--- src/rtl/piso_serializer.sv ---
// Parallel-in serial-out transmitter: WIDTH-bit word in on load/ready, one bit per clock out with valid/last.
// A one-word hold buffer lets the next word queue behind the current one so words stream with no gap.
module piso_serializer #(
   parameter int WIDTH     = 4,
   parameter bit MSB_FIRST = 1'b1
) (
   input  logic             clk,
   input  logic             reset,
   input  logic             load,
   input  logic [WIDTH-1:0] d_in,
   output logic             ready,
   output logic             s_out,
   output logic             s_valid,
   output logic             s_last,
   output logic             busy
);

   localparam int CW = $clog2(WIDTH);
   localparam logic [CW-1:0] LAST_CNT = CW'(WIDTH - 1);
   localparam logic [0:0] S_IDLE  = 1'b0;
   localparam logic [0:0] S_SHIFT = 1'b1;

   logic [0:0]       state_q, state_d;
   logic [WIDTH-1:0] shift_q, shift_d;
   logic [WIDTH-1:0] hold_q, hold_d;
   logic             hold_full_q, hold_full_d;
   logic [CW-1:0]    cnt_q, cnt_d;
   logic             s_out_q, s_out_d;
   logic             s_valid_q, s_valid_d;
   logic             s_last_q, s_last_d;

   logic             accept;
   logic             last_bit;
   logic             start_en;
   logic [WIDTH-1:0] start_word;

   // shift_q holds only the bits still to be sent after the one currently on s_out
   function automatic logic head_bit(input logic [WIDTH-1:0] w);
      return MSB_FIRST ? w[WIDTH-1] : w[0];
   endfunction

   function automatic logic [WIDTH-1:0] tail_bits(input logic [WIDTH-1:0] w);
      return MSB_FIRST ? (w << 1) : (w >> 1);
   endfunction

   assign accept   = load && !hold_full_q;
   assign last_bit = (state_q == S_SHIFT) && (cnt_q == LAST_CNT);

   always_comb begin
      state_d     = state_q;
      shift_d     = shift_q;
      hold_d      = hold_q;
      hold_full_d = hold_full_q;
      cnt_d       = cnt_q;
      s_out_d     = s_out_q;
      s_valid_d   = s_valid_q;
      s_last_d    = s_last_q;
      start_en    = 1'b0;
      start_word  = d_in;

      if (state_q == S_IDLE) begin
         start_en = accept;
      end else if (!last_bit) begin
         cnt_d    = cnt_q + 1'b1;
         s_out_d  = head_bit(shift_q);
         shift_d  = tail_bits(shift_q);
         s_last_d = (cnt_q == LAST_CNT - 1'b1);
         if (accept) begin
            hold_d      = d_in;
            hold_full_d = 1'b1;
         end
      end else if (hold_full_q) begin
         start_en    = 1'b1;
         start_word  = hold_q;
         hold_full_d = 1'b0;
      end else if (accept) begin
         // bypass: word goes straight to the shifter at the last-bit edge
         start_en = 1'b1;
      end else begin
         state_d   = S_IDLE;
         s_out_d   = 1'b0;
         s_valid_d = 1'b0;
         s_last_d  = 1'b0;
      end

      if (start_en) begin
         state_d   = S_SHIFT;
         shift_d   = tail_bits(start_word);
         s_out_d   = head_bit(start_word);
         cnt_d     = '0;
         s_valid_d = 1'b1;
         s_last_d  = 1'b0;
      end
   end

   always_ff @(posedge clk or posedge reset) begin
      if (reset) begin
         state_q     <= S_IDLE;
         shift_q     <= '0;
         hold_q      <= '0;
         hold_full_q <= 1'b0;
         cnt_q       <= '0;
         s_out_q     <= 1'b0;
         s_valid_q   <= 1'b0;
         s_last_q    <= 1'b0;
      end else begin
         state_q     <= state_d;
         shift_q     <= shift_d;
         hold_q      <= hold_d;
         hold_full_q <= hold_full_d;
         cnt_q       <= cnt_d;
         s_out_q     <= s_out_d;
         s_valid_q   <= s_valid_d;
         s_last_q    <= s_last_d;
      end
   end

   assign ready   = ~hold_full_q;
   assign s_out   = s_out_q;
   assign s_valid = s_valid_q;
   assign s_last  = s_last_q;
   assign busy    = (state_q == S_SHIFT);

endmodule

--- config.mk ---
export PLATFORM = asap7
export DESIGN_NAME = piso_serializer
export DESIGN_NICKNAME = d
export VERILOG_FILES = /design/src/rtl/piso_serializer.sv
export SDC_FILE = /design/constraint.sdc
export NUM_CORES = 1
export LEC_CHECK = 0
export BUFFER_PORTS_ARGS = -buffer_cell BUFx2_ASAP7_75t_R
export CORE_MARGIN = 1
export CORE_UTILIZATION = 30
export CORNER = TC
export CTS_CLUSTER_DIAMETER = 20
export DETAILED_ROUTE_END_ITERATION = 6
export GPL_TIMING_DRIVEN = 0
export SYNTH_ARGS = -nofsm -noshare
export SYNTH_HDL_FRONTEND = slang
export SYNTH_SLANG_ARGS = --single-unit
--- constraint.sdc ---
# times in ps, capacitances in fF
create_clock -name clk -period 340 [get_ports clk]
set_clock_uncertainty 10 [all_clocks]
set_input_delay 0 -clock clk [delete_from_list [all_inputs] [get_ports clk]]
set_output_delay 0 -clock clk [all_outputs]
set_load 10 [all_outputs]
==> qor.yml <==
finalPower_w: 0.000313
critPathMaxStageDelay_ps: 68
hold_start: "d_in[0]"
ys_top_cells_by_count: "INVx1, DFFASRHQNx1, NAND2x1"
drt_wl_total_um: 208
port_buffers: 11
crit_buf_inv: 1
syn-mean-instance-area_um2: 0.135
reg2reg_depth: 5
final_antenna_net_count: 0
grt_pass1_vias: 868
drtIter0Drc: 51
start_kind: "flop"
track_usage_pct: 4.31
route.detailed.wl_per_inst_um: 1.20
start_util_pct: 30.8
rsz0062_at_grt: "false"
postCtsSetupBuffers: 0
slew_headroom_pct: 63.4
gp_congestion: 0.460
die_x_um: 8.32
synth_area_um2: 12.0
dp_cells: 159
path_max_fanout: 9
h-tree-depth: 1
ir_worst_vdd_v: 0.00492
critical_path_required_ps: 356
synth-seq-cells: 14
synth-async-reset-ratio_pct: 100
ys_top_cells_by_area: "DFFASRHQNx1, OA31x2, NAND2x1"
pin_count: 12
final_nets: 136
hold_path.class: "input pin to flop"
tritoncts: "built"
stdcell_count: 173
clk_pin_slew_ps: 24
first_pass_iters: 2
max_freq_ghz: 3.75
end_kind: "flop"
synth.most_common_cell: "INVx1"
pwr_density_cell_nw_per_um2: 19900
status: "complete, no violations"
finalSetupViolations: 0
worst_slack_ps: 73.5
syn_to_final_growth_pct: 31.1
holdBufCountCts: 11
drc_errors: 0
worstHoldPathCells: 4
p_leak_nw: 9.73
drive_gt1_share_pct: 37.8
grt_start_max_net_pins: 15
crit_family: "simple AND/OR/NAND/NOR gates"
reg2reg_slack_ps: 73
num_vias: 860
hpwl_um: 159
crit_type: "flop to flop"
hold_path_end: "shift_q[1]$_DFFE_PP0P_"
maxCapViolations: 0
cts_buffers: 3
synth_top_cell_area_share_pct: 44.2
cts_resized: 0
root_buffer: "BUFx2"
period_share_pct: 78.4
synth_ff_type: "DFFASRHQNx1"
grt_overflow: 0
final.setup.tns_ps: 0
yosysTopAreaCell: "DFFASRHQNx1"
pre_cts_slack_ps: 77.1
rr_startpoint: "hold_full_q$_DFFE_PP0P_"
r2r-end: "shift_q[2]$_DFFE_PP0P_"
fin_crit_ps: 267
seq_area_frac_synth_pct: 44.2
antennaDiodeCount: 0
tightest_slew_ps: 117
dieArea_um2: 69.3
finalHoldViolations: 0
row_count: 23
crit_arrival_ps: 282
grt_pass1_wl_um: 381
synthCells: 89
crit_path_cell_trace: "BUFx6f -> OR4x2 -> NAND2x1 -> AND5x1 -> OA31x2"
yosysWarnings: 1
cts_sinks: 14
slew_viol_final: 0
clock_latency_ps: 41
vias_per_cell: 4.97
core_area_um2: 38.9
die_h_um: 8.32
slowest_stage: "DFFASRHQNx1"
cts_buffer_depth: 2
synth_cell_types: 20
[tightest hold or removal path: cells and delay by family]
family	cells	cell delay (ps)
buffers and inverters	2	33
AOI/OAI and AO/OA	2	38
[per-layer routing]
metal	routed length, um	global-route usage, %	share of wire [%]
M7	0	0	0
M6	0	0	0
M5	8	2.18	3.8
M4	17	1.28	8.2
M3	97	7.92	47
M2	85	9.83	41
[flip-flops by register name (all words and copies together) (netlist names)]
register	flops
s_out	1
hold_full_q	1
busy	1
shift_q	3
s_valid	1
s_last	1
cnt_q	2
hold_q	4
[per-stage QoR]
stage / utilization [%] / hold slack (ps) / cell area [um2]
2_1_floorplan: - / -2.39 / 12.6
3_3_place_gp: 37.8 / 18.8 / 14.7
3_5_place_dp: 37.8 / 18.9 / 14.7
4_1_cts: 40.4 / 1.89 / 15.7
5_1_grt: 40.4 / 0.672 / 15.7
6_report: 40.4 / 2.72 / 15.7
[worst max-delay path by stage]
stage | depth (start not counted) | end | startpoint
final | 5 | shift_q[2]$_DFFE_PP0P_ | hold_full_q$_DFFE_PP0P_
after global routing | 5 | shift_q[2]$_DFFE_PP0P_ | hold_full_q$_DFFE_PP0P_
after CTS | 5 | shift_q[2]$_DFFE_PP0P_ | hold_full_q$_DFFE_PP0P_
after detailed placement | 5 | shift_q[2]$_DFFE_PP0P_ | hold_full_q$_DFFE_PP0P_
after global placement | 5 | shift_q[2]$_DFFE_PP0P_ | hold_full_q$_DFFE_PP0P_
after floorplan | 5 | shift_q[2]$_DFFE_PP0P_ | hold_full_q$_DFFE_PP0P_
[final cells by class]
cell class | count | area (um2)
Buffer | 3 | 0.306
Clock buffer | 3 | 0.219
Fill cell | 223 | 23.2
Inverter | 17 | 0.744
Multi-Input combinational cell | 54 | 5.60
Sequential cell | 14 | 5.31
Tap cell | 46 | 1.34
Tie cell | 14 | 0.612
Timing Repair Buffer | 22 | 1.60
[where the power goes]
group           total, W  internal [W]  switching [W]
registers       0.000103     0.0000841      0.0000188
logic           0.000186     0.0000829       0.000103
clock network  0.0000239    0.00000916      0.0000148
[logic make-up after synthesis]
| logic type | after synthesis | synth area share, % |
|---|---|---|
| flops | 14 | 44.2 |
| compound gates | 20 | 21.1 |
| simple gates | 34 | 25.5 |
| buf+inv | 20 | 8.75 |
| other cells | 1 | 0.365 |
[cell usage in the layout, fill, tap and decap left out, types with 4 or more instances in the layout]
cell type	netlist	final
BUFx2	1	26
INVx1	17	17
DFFASRHQNx1	14	14
TIEHIx1	1	14
NAND2x1	9	9
AND2x2	6	6
OR3x1	6	6
OA21x2	6	6
NOR2x1	5	5
AO21x1	4	4
OA31x2	4	4
No activity file was read; power rests on OpenSTA's default activity.
